[src/rtl/input_char_pkg.sv]
// Shared constants for the console input device and its sibling display device.
package input_char_pkg;

  localparam int ST_AVAIL = 0;
  localparam int ST_FULL  = 1;
  localparam int ST_OVF   = 2;

  localparam logic [7:0] CHAR_CR = 8'h0D;
  localparam logic [7:0] CHAR_LF = 8'h0A;

  // Carriage returns from the host become line feeds so the CPU sees one line terminator.
  function automatic logic [7:0] rx_translate(input logic [7:0] c, input bit cr_to_lf);
    return (cr_to_lf && (c == CHAR_CR)) ? CHAR_LF : c;
  endfunction

endpackage

[src/rtl/input_char_if.sv]
// Bus and host-link signals of the console input device.
interface input_char_if;

  wire  [7:0] main_bus;
  logic [7:0] bus_drv;
  logic       bus_oe;
  logic       out_val;
  logic       out_status;
  logic [7:0] rx_data;
  logic       rx_valid;
  logic       rx_ready;
  logic       data_avail;

  // The device only supplies drive value and enable; the tri-state resolves here on the shared bus.
  assign main_bus = bus_oe ? bus_drv : 8'bz;

  modport master (
    inout  main_bus,
    input  bus_oe,
    output out_val,
    output out_status,
    output rx_data,
    output rx_valid,
    input  rx_ready,
    input  data_avail
  );

  modport slave (
    output bus_drv,
    output bus_oe,
    input  out_val,
    input  out_status,
    input  rx_data,
    input  rx_valid,
    output rx_ready,
    output data_avail
  );

endinterface

[src/rtl/input_char_sync_fifo.sv]
// Synchronous FIFO with combinational head data; DEPTH must be a power of two.
module sync_fifo #(
  parameter int DEPTH = 8,
  parameter int WIDTH = 8
) (
  input  logic                   clk,
  input  logic                   rst_n,
  input  logic                   push,
  input  logic                   pop,
  input  logic [WIDTH-1:0]       wr_data,
  output logic [WIDTH-1:0]       rd_data,
  output logic                   full,
  output logic                   empty,
  output logic [$clog2(DEPTH):0] count
);

  localparam int AW = $clog2(DEPTH);
  localparam logic [AW:0] FULL_COUNT = (AW + 1)'(DEPTH);

  logic [WIDTH-1:0] mem [DEPTH];
  logic [AW-1:0]    wr_ptr;
  logic [AW-1:0]    rd_ptr;
  logic             do_push;
  logic             do_pop;

  assign empty   = (count == '0);
  assign full    = (count == FULL_COUNT);
  assign do_pop  = pop && !empty;
  // A pop in the same cycle frees a slot, so a push into a full FIFO still lands.
  assign do_push = push && (!full || do_pop);
  assign rd_data = mem[rd_ptr];

  always_ff @(posedge clk) begin
    if (!rst_n) begin
      wr_ptr <= '0;
      rd_ptr <= '0;
      count  <= '0;
    end else begin
      if (do_push) wr_ptr <= wr_ptr + 1'b1;
      if (do_pop)  rd_ptr <= rd_ptr + 1'b1;
      case ({do_push, do_pop})
        2'b10:   count <= count + 1'b1;
        2'b01:   count <= count - 1'b1;
        default: count <= count;
      endcase
    end
  end

  always_ff @(posedge clk) begin
    if (rst_n && do_push) mem[wr_ptr] <= wr_data;
  end

endmodule

[src/rtl/input_char.sv]
// Console input device: buffers host bytes and lets the CPU read data or status onto main_bus.
module input_char
  import input_char_pkg::*;
#(
  parameter int         DEPTH      = 8,
  parameter bit         CR_TO_LF   = 1'b1,
  parameter logic [7:0] EMPTY_CHAR = 8'h00
) (
  input  logic         clk,
  input  logic         rst_n,
  input_char_if.slave  bus
);

  logic [7:0]               head;
  logic                     full;
  logic                     empty;
  logic [$clog2(DEPTH):0]   count;
  logic                     push;
  logic                     ovf;
  logic                     ovf_set;
  logic [7:0]               status;

  assign bus.rx_ready   = !full || bus.out_val;
  assign bus.data_avail = (count != '0);
  assign push           = bus.rx_valid && bus.rx_ready;

  sync_fifo #(
    .DEPTH(DEPTH),
    .WIDTH(8)
  ) u_fifo (
    .clk     (clk),
    .rst_n   (rst_n),
    .push    (push),
    .pop     (bus.out_val),
    .wr_data (rx_translate(bus.rx_data, CR_TO_LF)),
    .rd_data (head),
    .full    (full),
    .empty   (empty),
    .count   (count)
  );

  // Overflow is diagnostic only: the host pushed while full and no pop could make room.
  assign ovf_set = bus.rx_valid && full && !bus.out_val;

  always_ff @(posedge clk) begin
    if (!rst_n)              ovf <= 1'b0;
    else if (ovf_set)        ovf <= 1'b1;
    else if (bus.out_status) ovf <= 1'b0;
  end

  always_comb begin
    status           = '0;
    status[ST_AVAIL] = bus.data_avail;
    status[ST_FULL]  = full;
    status[ST_OVF]   = ovf;
  end

  // Data read wins the bus if both strobes are (illegally) raised together.
  always_comb begin
    bus.bus_drv = EMPTY_CHAR;
    bus.bus_oe  = 1'b0;
    if (bus.out_val) begin
      bus.bus_oe  = 1'b1;
      bus.bus_drv = empty ? EMPTY_CHAR : head;
    end else if (bus.out_status) begin
      bus.bus_oe  = 1'b1;
      bus.bus_drv = status;
    end
  end

endmodule

[src/flat_wrapper.sv]
// flat-port wrapper written by rule: the top's interface ports become plain ports
module input_char_flat import input_char_pkg::*;
#(
  parameter int         DEPTH      = 8,
  parameter bit         CR_TO_LF   = 1'b1,
  parameter logic [7:0] EMPTY_CHAR = 8'h00
)
  (clk, rst_n, bus_bus_drv, bus_bus_oe, bus_out_val, bus_out_status, bus_rx_data, bus_rx_valid, bus_rx_ready, bus_data_avail);
  input_char_if bus_i ();
  input  logic clk;
  input  logic rst_n;
  output wire logic [$bits(bus_i.bus_drv)-1:0] bus_bus_drv;
  output wire logic [$bits(bus_i.bus_oe)-1:0] bus_bus_oe;
  input wire logic [$bits(bus_i.out_val)-1:0] bus_out_val;
  input wire logic [$bits(bus_i.out_status)-1:0] bus_out_status;
  input wire logic [$bits(bus_i.rx_data)-1:0] bus_rx_data;
  input wire logic [$bits(bus_i.rx_valid)-1:0] bus_rx_valid;
  output wire logic [$bits(bus_i.rx_ready)-1:0] bus_rx_ready;
  output wire logic [$bits(bus_i.data_avail)-1:0] bus_data_avail;
  assign bus_bus_drv = bus_i.bus_drv;
  assign bus_bus_oe = bus_i.bus_oe;
  assign bus_i.out_val = bus_out_val;
  assign bus_i.out_status = bus_out_status;
  assign bus_i.rx_data = bus_rx_data;
  assign bus_i.rx_valid = bus_rx_valid;
  assign bus_rx_ready = bus_i.rx_ready;
  assign bus_data_avail = bus_i.data_avail;
  input_char #(.DEPTH(DEPTH), .CR_TO_LF(CR_TO_LF), .EMPTY_CHAR(EMPTY_CHAR)) u_core (.clk(clk), .rst_n(rst_n), .bus(bus_i));
endmodule
[config.mk]
export PLATFORM = asap7
export DESIGN_NAME = input_char_flat
export DESIGN_NICKNAME = d
export VERILOG_FILES = /design/src/rtl/input_char_pkg.sv /design/src/rtl/input_char_if.sv /design/src/rtl/input_char_sync_fifo.sv /design/src/rtl/input_char.sv /design/src/flat_wrapper.sv
export SDC_FILE = /design/constraint.sdc
export NUM_CORES = 1
export LEC_CHECK = 0
export ABC_AREA = 1
export BUFFER_PORTS_ARGS = -buffer_cell BUFx2_ASAP7_75t_R
export CAP_MARGIN = 20
export CORE_ASPECT_RATIO = 0.5
export CORE_UTILIZATION = 30
export CORNER = TC
export CTS_BUF_LIST = BUFx4_ASAP7_75t_R
export DETAILED_ROUTE_END_ITERATION = 6
export HOLD_SLACK_MARGIN = 5.0
export PLACE_DENSITY = 0.51
export RECOVER_POWER = 25
export SLEW_MARGIN = 15
export SYNTH_ARGS = -nofsm -noshare
export SYNTH_HDL_FRONTEND = slang
export SYNTH_SLANG_ARGS = --single-unit
[constraint.sdc]
# times in ps, capacitances in fF
create_clock -name clk -period 360 [get_ports clk]
set_input_delay 36 -clock clk [delete_from_list [all_inputs] [get_ports clk]]
set_output_delay 36 -clock clk [all_outputs]
set_load 0.5 [all_outputs]
==> out/results.ini, run 1 <==
[cts]
cts-root-buf = BUFx4
clk_pin_slew_worst_paths_ps = 26
cts_tree = done
cts_buffers = 9
max-clock-path-buffers = 2
clock_sinks = 78
htreeDepth = 3
post_cts.repair.setup_buffers = 0
insertion_delay_ps = 64

[global_route]
grt_pass1_wl_um = 2054
grt_pass1_vias = 4002
grt_max_degree = 39
grt.total_usage = 0.06016
gr-total-overflow = 0

[power_and_ir_drop]
p_int_mw = 0.5346
power.total_mw = 0.8809
power_frac_clock = 0.167
irDropWorstVdd_uv = 3124
p_leak_nw = 57.15
pwr-share-comb = 0.411
power_density_nw_per_um2 = 13010
p_sw_mw = 0.3463
p_seq_frac = 0.422
swShare = 0.3931

[routing]
vias = 4256
viasPerCell = 6.831
wl_per_cell_um = 2.103
drc = 0
drt-total-wl_um = 1310
ant_nets = 0
drtIter0Drc = 45
first_pass_iters = 3

[sta]
setup_slack_ps = 20.94
relSlewSlack = 0.4004
tightest_slew_ps = 191.9
finalSetupViolations = 0
fin_tns_setup_ps = 0
fmax_mhz = 2949
timing.final.crit_share = 0.9418
skew_ps = 3.647
min_period_ps = 339.1
slew_viol_final = 0
hold_violations = 0
rsz0062_at_grt = no

[layout]
fillCellCount = 998
drive_above_1_share = 0.1985
layout.nets = 559
layout_common_cells = 109 x OAI21x1, 81 x INVx1, 78 x DFFHQNx1
multi_input_area_um2 = 34.72
post-route-cell-area_um2 = 67.72
syn2layout_area_growth_pct = 7.052
layout_commonest_cell = OAI21x1
seq_area_um2 = 22.74
antenna_cells = 0

[logic_synthesis]
ys_seq_area_frac = 0.3595
synth_cell_type_count = 23
yosysWarnings = 1
syn-num-nets = 533
ys_ff_latch = 78
synth_cells = 519
synth_area_um2 = 63.26
syn_area_per_cell_um2 = 0.1219

[worst_setup_path]
crit_arrival_ps = 303
critPathRequiredTime_ps = 324
worstSetupPathType = flop to primary output
worst_setup_path_end_kind = primary output
startpoint_type = flop
cp_max_fo = 10

[die]
io_pins = 24
die_h_um = 12.27
die_area_um2 = 276.5
die_w_um = 22.54
rows = 37
start_util = 0.3094
coreArea_um2 = 204.5

[place]
routabilityCongestion = 0.5468
dp_hpwl_um = 941
port_buffers = 23
dpl_cell_area_um2 = 65.89
post-place-ws_ps = 61.28

[job]
cap_violations = 0

[min_path]
hold_path.class = primary input to flop

[outcome]
status = finished, final reports clean

[synthesized netlist by cell type]
cell / count / area share
INVx1: 81 / 0.056
FAx1: 1 / 0.0032
NAND2x2: 7 / 0.016
AND2x2: 6 / 0.0083
AOI21x1: 9 / 0.017
XNOR2x2: 1 / 0.0025
INVx2: 2 / 0.0018
OA21x2: 36 / 0.058
AND4x1: 1 / 0.0016
NOR2x1: 42 / 0.058
OAI21x1: 109 / 0.20
BUFx3: 6 / 0.0083
NOR2x2: 1 / 0.0023
INVx4: 1 / 0.0014
AND3x1: 17 / 0.024
NAND2x1: 37 / 0.051
NAND3x1: 12 / 0.030
AO21x1: 48 / 0.066
XOR2x2: 1 / 0.0025
BUFx6f: 3 / 0.0069
OR3x1: 5 / 0.0069
DFFHQNx1: 78 / 0.36
BUFx2: 15 / 0.017
[what timing repair did]
action / CTS / global route
hold buffers: 6 / 1
gates resized for setup: 0 / 3
endpoints found under the hold margin: 7 / 1
setup endpoints to repair: 0 / 7
[per-layer routing]
| metal | up-vias | global-route usage | wire length, µm |
|---|---|---|---|
| M1 | 1739 | - | - |
| M2 | 2374 | 0.1466 | 623 |
| M3 | 113 | 0.1139 | 593 |
| M4 | 30 | 0.01640 | 63 |
| M5 | 0 | 0.01637 | 30 |
| M6 | 0 | 0 | 0 |
| M7 | - | 0 | 0 |
[power by group through the flow]
| stage | Sequential, mW | Combinational [mW] | Clock (mW) |
|---|---|---|---|
| 6_report | 0.372 | 0.362 | 0.147 |
| 5_1_grt | 0.375 | 0.385 | 0.158 |
| 4_1_cts | 0.372 | 0.367 | 0.150 |
| 3_5_place_dp | 0.384 | 0.365 | 0 |
| 3_3_place_gp | 0.384 | 0.364 | 0 |
| 2_1_floorplan | 0.381 | 0.314 | 0 |
[area by class of cell]
cell class	instances	area share
sequential	78	0.3358
clock buffer	9	0.01356
timing repair buffer	39	0.04370
tap	74	0.03186
clock inverter	6	0.006889
multi-input combinational	333	0.5126
inverter	84	0.05554
[critical path, cell delays in order, from the launching register on]
cell	delay, ps
DFFHQNx1	75
NAND2x2	30
OAI21x1	33
INVx3	38
OAI21x1	20
OAI21x1	18
BUFx2	21
[cell families (layout without fill, tap and decap cells)]
group / count (synthesis) / in the layout / share of synthesized area
compound gates: 202 / 202 / 0.3420
simple gates: 128 / 128 / 0.1984
buf+inv: 108 / 138 / 0.09173
flops: 78 / 78 / 0.3595
xor+xnor: 2 / 2 / 0.005070
fa+ha+maj: 1 / 1 / 0.003227
[through the flow]
stage          utilization  hold slack [ps]  std cells
4_1_cts             0.3312            5.967        622
3_3_place_gp        0.3223            60.22        601
2_1_floorplan            -            42.32        519
3_5_place_dp        0.3223            60.72        601
5_1_grt             0.3312            9.770        623
6_report            0.3312            12.94        623
[state kept, by name, indices dropped and copies added (netlist names), named ones only]
name and cells:
u_core.u_fifo.rd_ptr 3, u_core.u_fifo.count 4, u_core.u_fifo.wr_ptr 3, u_core.u_fifo.mem 64, u_core.ovf 1
[path summary, 6_finish.rpt]
| check | startpoint | to | slack [ps] | cells after the start |
|---|---|---|---|---|
| setup / recovery | u_core.u_fifo.count[0] | bus_bus_drv[1] | 21 | 6 |
| hold / removal | bus_rx_data[5] | u_core.u_fifo.mem[4][5] | 13 | 4 |
| setup reg to reg | u_core.u_fifo.count[0] | u_core.u_fifo.mem[0][7] | 23 | 7 |
| hold reg to reg | u_core.u_fifo.mem[0][3] | u_core.u_fifo.mem[0][3] | 60 | 3 |
(Power assumes the default switching activity.)
==> run 2, diff against run 1 <==
--- a/config.mk
+++ b/config.mk
@@ -9,12 +9,12 @@
 export BUFFER_PORTS_ARGS = -buffer_cell BUFx2_ASAP7_75t_R
 export CAP_MARGIN = 20
 export CORE_ASPECT_RATIO = 0.5
-export CORE_UTILIZATION = 30
+export CORE_UTILIZATION = 63
 export CORNER = TC
 export CTS_BUF_LIST = BUFx4_ASAP7_75t_R
 export DETAILED_ROUTE_END_ITERATION = 6
 export HOLD_SLACK_MARGIN = 5.0
-export PLACE_DENSITY = 0.51
+export PLACE_DENSITY = 0.88
 export RECOVER_POWER = 25
 export SLEW_MARGIN = 15
 export SYNTH_ARGS = -nofsm -noshare
==> run 2 against run 1 <==
  * First-iteration DRC count is 58% higher
  * Core utilization is 37 points higher
  * Global-route usage is 4.0 points higher
  * Wire length is 13% lower
  * Register-to-register slack better by 32 ps
  * Clock power is 3% higher
  * Design area is 0.88% lower
==> out/results.ini, run 2 (synthesis gave the netlist of run 1 again) <==
[sta]
min_period_ps = 354.2
hold_ws_ps = 8.833
rsz0062_at_grt = yes
fmax_mhz = 2823
slew_viol_final = 0
tightest_slew_ps = 124.6
skew_ps = 3.885
timing.final.crit_share = 0.9838
relSlewSlack = 0.6107
hold_violations = 0
setup_slack_ps = 5.815
fin_tns_setup_ps = 0
finalSetupViolations = 0

[worst_setup_path]
critPathRequiredTime_ps = 324
cp_slowest_cell = DFFHQNx1
worstSetupPathType = flop to primary output
cp_max_fo = 21
critPathMostFrequentCell = OAI21x1
reg2reg_slack_ps = 55
reg2reg_depth = 7
reg2reg_to = u_core.u_fifo.mem[3][4]
path_cells = INVx1 > BUFx3 > OA21x2 > AO21x1 > OAI21x1 > OAI21x1 > BUFx2
startpoint_type = flop
crit_arrival_ps = 318
cp-endpoint = bus_bus_drv[2]
worst_setup_path_end_kind = primary output
reg2reg_from = u_core.u_fifo.count[0]
cp_slowest_stage_delay_ps = 59

[routing]
wl_m3_um = 533
wl_per_cell_um = 1.907
viasPerCell = 7.152
drt-total-wl_um = 1142
drtIter0Drc = 71
route.m4.wl_um = 145
ant_nets = 0
vias = 4284
drc = 0
drt-m2-wl_um = 436
first_pass_iters = 3

[die]
coreArea_um2 = 95.13
rows = 25
die_w_um = 16.17
die_area_um2 = 146.9
die_h_um = 9.086
start_util = 0.6650
io_pins = 24

[power_and_ir_drop]
pwr-share-comb = 0.413
power_frac_clock = 0.171
p_int_mw = 0.5421
p_sw_mw = 0.3484
power_density_nw_per_um2 = 13270
p_seq_frac = 0.416
p_leak_nw = 57.35
irDropWorstVdd_uv = 4828
swShare = 0.3913

[place]
port_buffers = 23
routabilityCongestion = 0.5583
post-place-ws_ps = 60.04
dp_hpwl_um = 842

[min_path]
hold_path.class = primary input to flop
hold_start = bus_rx_data[6]

[layout]
largest_reg_flops = 64
layout_commonest_cell = OAI21x1
layout.nets = 558
layout_common_cells = 109 x OAI21x1, 81 x INVx1, 78 x DFFHQNx1
utilization = 0.7056
largest_register = u_core.u_fifo.mem
syn2layout_area_growth_pct = 6.107
drive_above_1_share = 0.1985
antenna_cells = 0
reg_top3 = u_core.u_fifo.mem: 64 flops, u_core.u_fifo.count: 4 flops

[global_route]
m2_usage = 0.2461
grt.total_usage = 0.1004
grt_busiest_layer = M2
grt_max_degree = 39
gr-total-overflow = 0
grt_pass1_wl_um = 1835
m4_usage = 0.02692
grt_pass1_vias = 3798
grtUsagem3 = 0.1903

[cts]
clock_sinks = 78
cts-root-buf = BUFx4
clk_pin_slew_worst_paths_ps = 26
htreeDepth = 3
cts_tree = done
insertion_delay_ps = 64
cts_buffers = 9
max-clock-path-buffers = 2

[job]
cap_violations = 0

[outcome]
status = finished, final reports clean

## run 2: how the worst min path moves through the flow
stage,end,cells after the start
2_1_floorplan,u_core.u_fifo.mem[4][3],2
3_3_place_gp,u_core.u_fifo.mem[5][0],3
3_5_place_dp,u_core.u_fifo.mem[0][5],3
4_1_cts,u_core.u_fifo.mem[4][6],4
5_1_grt,u_core.u_fifo.mem[4][6],4
6_report,u_core.u_fifo.mem[4][6],4
## run 2: final cells by class
class | instances | area (µm²)
multi-input combinational | 333 | 34.72
fill | 502 | 28.01
sequential | 78 | 22.74
inverter | 84 | 3.762
timing repair buffer | 38 | 2.960
tap | 50 | 1.458
clock buffer | 10 | 1.021
clock inverter | 6 | 0.4666
## run 2: timing repair
action / in CTS / in global routing
endpoints found under the setup margin: 0 / 8
hold endpoints to repair: 7 / 0
hold buffers: 6 / 0
resized for setup: 0 / 4
setup buffers: 0 / 1
## run 2: critical path: cells and delay by family, from the launching register on
kind	cells	cell delay, ps
AO/OA/AOI/OAI	4	87
buffers and inverters	3	100
flip-flops	1	59
## run 2: layer usage
layer  up-vias  part of all wire
M4          33              0.13
M2        2245              0.38
M3         268              0.47
M1        1738                 -
M6           0                 0
M5           0             0.023
M7           -                 0
## run 2: metrics by stage
stage          total power, mW  std cells  cell area, µm²
3_3_place_gp            0.7407        576           65.10
3_5_place_dp            0.7463        576           65.10
6_report                0.8906        599           67.13
5_1_grt                 0.9194        599           67.13
4_1_cts                 0.8878        598           67.02
2_1_floorplan           0.6951        519           63.26
## run 2: power groups by stage
| stage | sequential, mW | combinational (mW) | clock, mW |
|---|---|---|---|
| floorplan | 0.381 | 0.314 | 0 |
| global placement | 0.384 | 0.357 | 0 |
| detailed placement | 0.384 | 0.362 | 0 |
| CTS | 0.373 | 0.363 | 0.152 |
| global route | 0.373 | 0.387 | 0.160 |
| finish | 0.371 | 0.368 | 0.152 |
==> run 3, diff against run 2 <==
--- a/config.mk
+++ b/config.mk
@@ -14,7 +14,7 @@
 export CTS_BUF_LIST = BUFx4_ASAP7_75t_R
 export DETAILED_ROUTE_END_ITERATION = 6
 export HOLD_SLACK_MARGIN = 5.0
-export PLACE_DENSITY = 0.88
+export PLACE_DENSITY = 0.85
 export RECOVER_POWER = 25
 export SLEW_MARGIN = 15
 export SYNTH_ARGS = -nofsm -noshare
==> run 3 against run 2 <==
  * Sequential share of layout area barely moved
  * Critical path depth stayed put
  * Sequential cell count unchanged
  * Clock-buffer cell count increased by 1
  * Global-route usage rose by 0.19 points
  * Total power increased by 0.53%
  * Largest cell class unchanged
  * Largest power group unchanged
  * Highest routed layer unchanged
==> out/results.ini, run 3 (synthesis gave the netlist of run 1 again) <==
[outcome]
status = finished, final reports clean

[cts]
insertion_delay_ps = 65
max-clock-path-buffers = 2
cts_tree = done
clock_sinks = 78
clk_pin_slew_worst_paths_ps = 25
cts_buffers = 9
htreeDepth = 3
ctsResizeCount = 0
cts-root-buf = BUFx4

[layout]
multi_input_area_um2 = 34.66
seq_area_um2 = 22.74
fillCellCount = 497
layout_common_cells = 109 x OAI21x1, 81 x INVx1, 78 x DFFHQNx1
utilization = 0.7061
layout.nets = 558
reg_top3 = u_core.u_fifo.mem: 64 flops, u_core.u_fifo.count: 4 flops
drive_above_1_share = 0.1967
largest_reg_flops = 64
largest_register = u_core.u_fifo.mem
antenna_cells = 0
syn2layout_area_growth_pct = 6.176
layout_commonest_cell = OAI21x1
fin_cells = 599

[sta]
hold_violations = 0
min_period_ps = 347.1
slew_viol_final = 0
rsz0062_at_grt = no
tightest_slew_ps = 135.6
hold_ws_ps = 9.305
finalSetupViolations = 0
skew_ps = 3.774
fmax_mhz = 2881
fin_tns_setup_ps = 0
relSlewSlack = 0.5761
timing.final.crit_share = 0.9641

[worst_setup_path]
reg2reg_from = u_core.u_fifo.count[0]
crit_arrival_ps = 311
reg2reg_slack_ps = 71
cp_max_fo = 10
critPathRequiredTime_ps = 324
worstSetupPathType = flop to primary output
startpoint_type = flop
reg2reg_depth = 7
worst_setup_path_end_kind = primary output
reg2reg_to = u_core.u_fifo.mem[2][4]

[global_route]
grt.total_usage = 0.1023
grt_pass1_vias = 3892
gr-total-overflow = 0
grt_pass1_wl_um = 1866
grt_max_degree = 39

[min_path]
hold_start = bus_rx_data[6]
hold_path_end = u_core.u_fifo.mem[4][6]
hold_path.class = primary input to flop
min_delay_path_depth = 4

[die]
coreArea_um2 = 95.13
io_pins = 24
die_area_um2 = 146.9
start_util = 0.6650
die_h_um = 9.086
die_w_um = 16.17
rows = 25

[power_and_ir_drop]
p_leak_nw = 57.50
power_density_nw_per_um2 = 13330
irDropWorstVdd_uv = 3907
power.total_mw = 0.8953

[routing]
top_layer_used = M5
drt-m2-wl_um = 469
wl_m3_um = 546
drc = 0
drtIter0Drc = 127
ant_nets = 0
route.m4.wl_um = 129
first_pass_iters = 4
wl_per_cell_um = 1.953
drt-total-wl_um = 1170
viasPerCell = 7.341
vias = 4397

[job]
cap_violations = 0

[place]
dp_hpwl_um = 831.1
routabilityCongestion = 0.5680
place_inst = 577
port_buffers = 23

-- run 3: what timing repair did --
action | CTS | global route
hold endpoints to repair | 7 | 0
hold buffers | 6 | 0
setup buffers | 0 | 0
endpoints found under the setup margin | 0 | 0
-- run 3: worst max-delay path by stage --
stage                                 startpoint                      to  depth (start not counted)
after floorplan           u_core.u_fifo.count[0]  u_core.u_fifo.count[2]                          8
after global placement    u_core.u_fifo.count[0]  u_core.u_fifo.count[2]                          8
after detailed placement  u_core.u_fifo.count[0]  u_core.u_fifo.count[2]                          8
after CTS                 u_core.u_fifo.count[0]          bus_bus_drv[1]                          7
after global routing      u_core.u_fifo.count[2]          bus_bus_drv[7]                          7
final                     u_core.u_fifo.count[0]          bus_bus_drv[7]                          7
-- run 3: worst max-delay path, cell delays in order, from the launching register on --
cell and delay, ps:
DFFHQNx1 75, NAND2x2 29, OAI21x1 16, BUFx3 28, INVx2 35, OAI21x1 25, NOR2x1 13, BUFx2 20
-- run 3: layout make-up --
cell class | count | area share
multi-input cells | 333 | 0.5160
flip-flops and latches | 78 | 0.3386
inverters | 84 | 0.05578
repair buffers | 38 | 0.04493
well taps | 50 | 0.02171
clock buffers | 11 | 0.01671
clock inverters | 5 | 0.006295
-- run 3: metrics by stage --
stage	setup WS [ps]	cell area [µm²]
detailed placement	76.61	65.25
global placement	82.72	65.25
CTS	13.23	67.23
finish	12.93	67.17
global route	2.611	67.17
floorplan	56.08	63.26
-- run 3: layer usage --
layer | up-vias | GRT usage
M1 | 1738 | -
M2 | 2358 | 0.2441
M3 | 272 | 0.1979
M4 | 29 | 0.03012
M5 | 0 | 0.02297
M6 | 0 | 0
M7 | - | 0
-- run 3: report_power, final --
part	switching (mW)	internal, mW	total [mW]
sequential	0.0304	0.343	0.373
combinational	0.224	0.142	0.367
clock	0.0945	0.0611	0.156
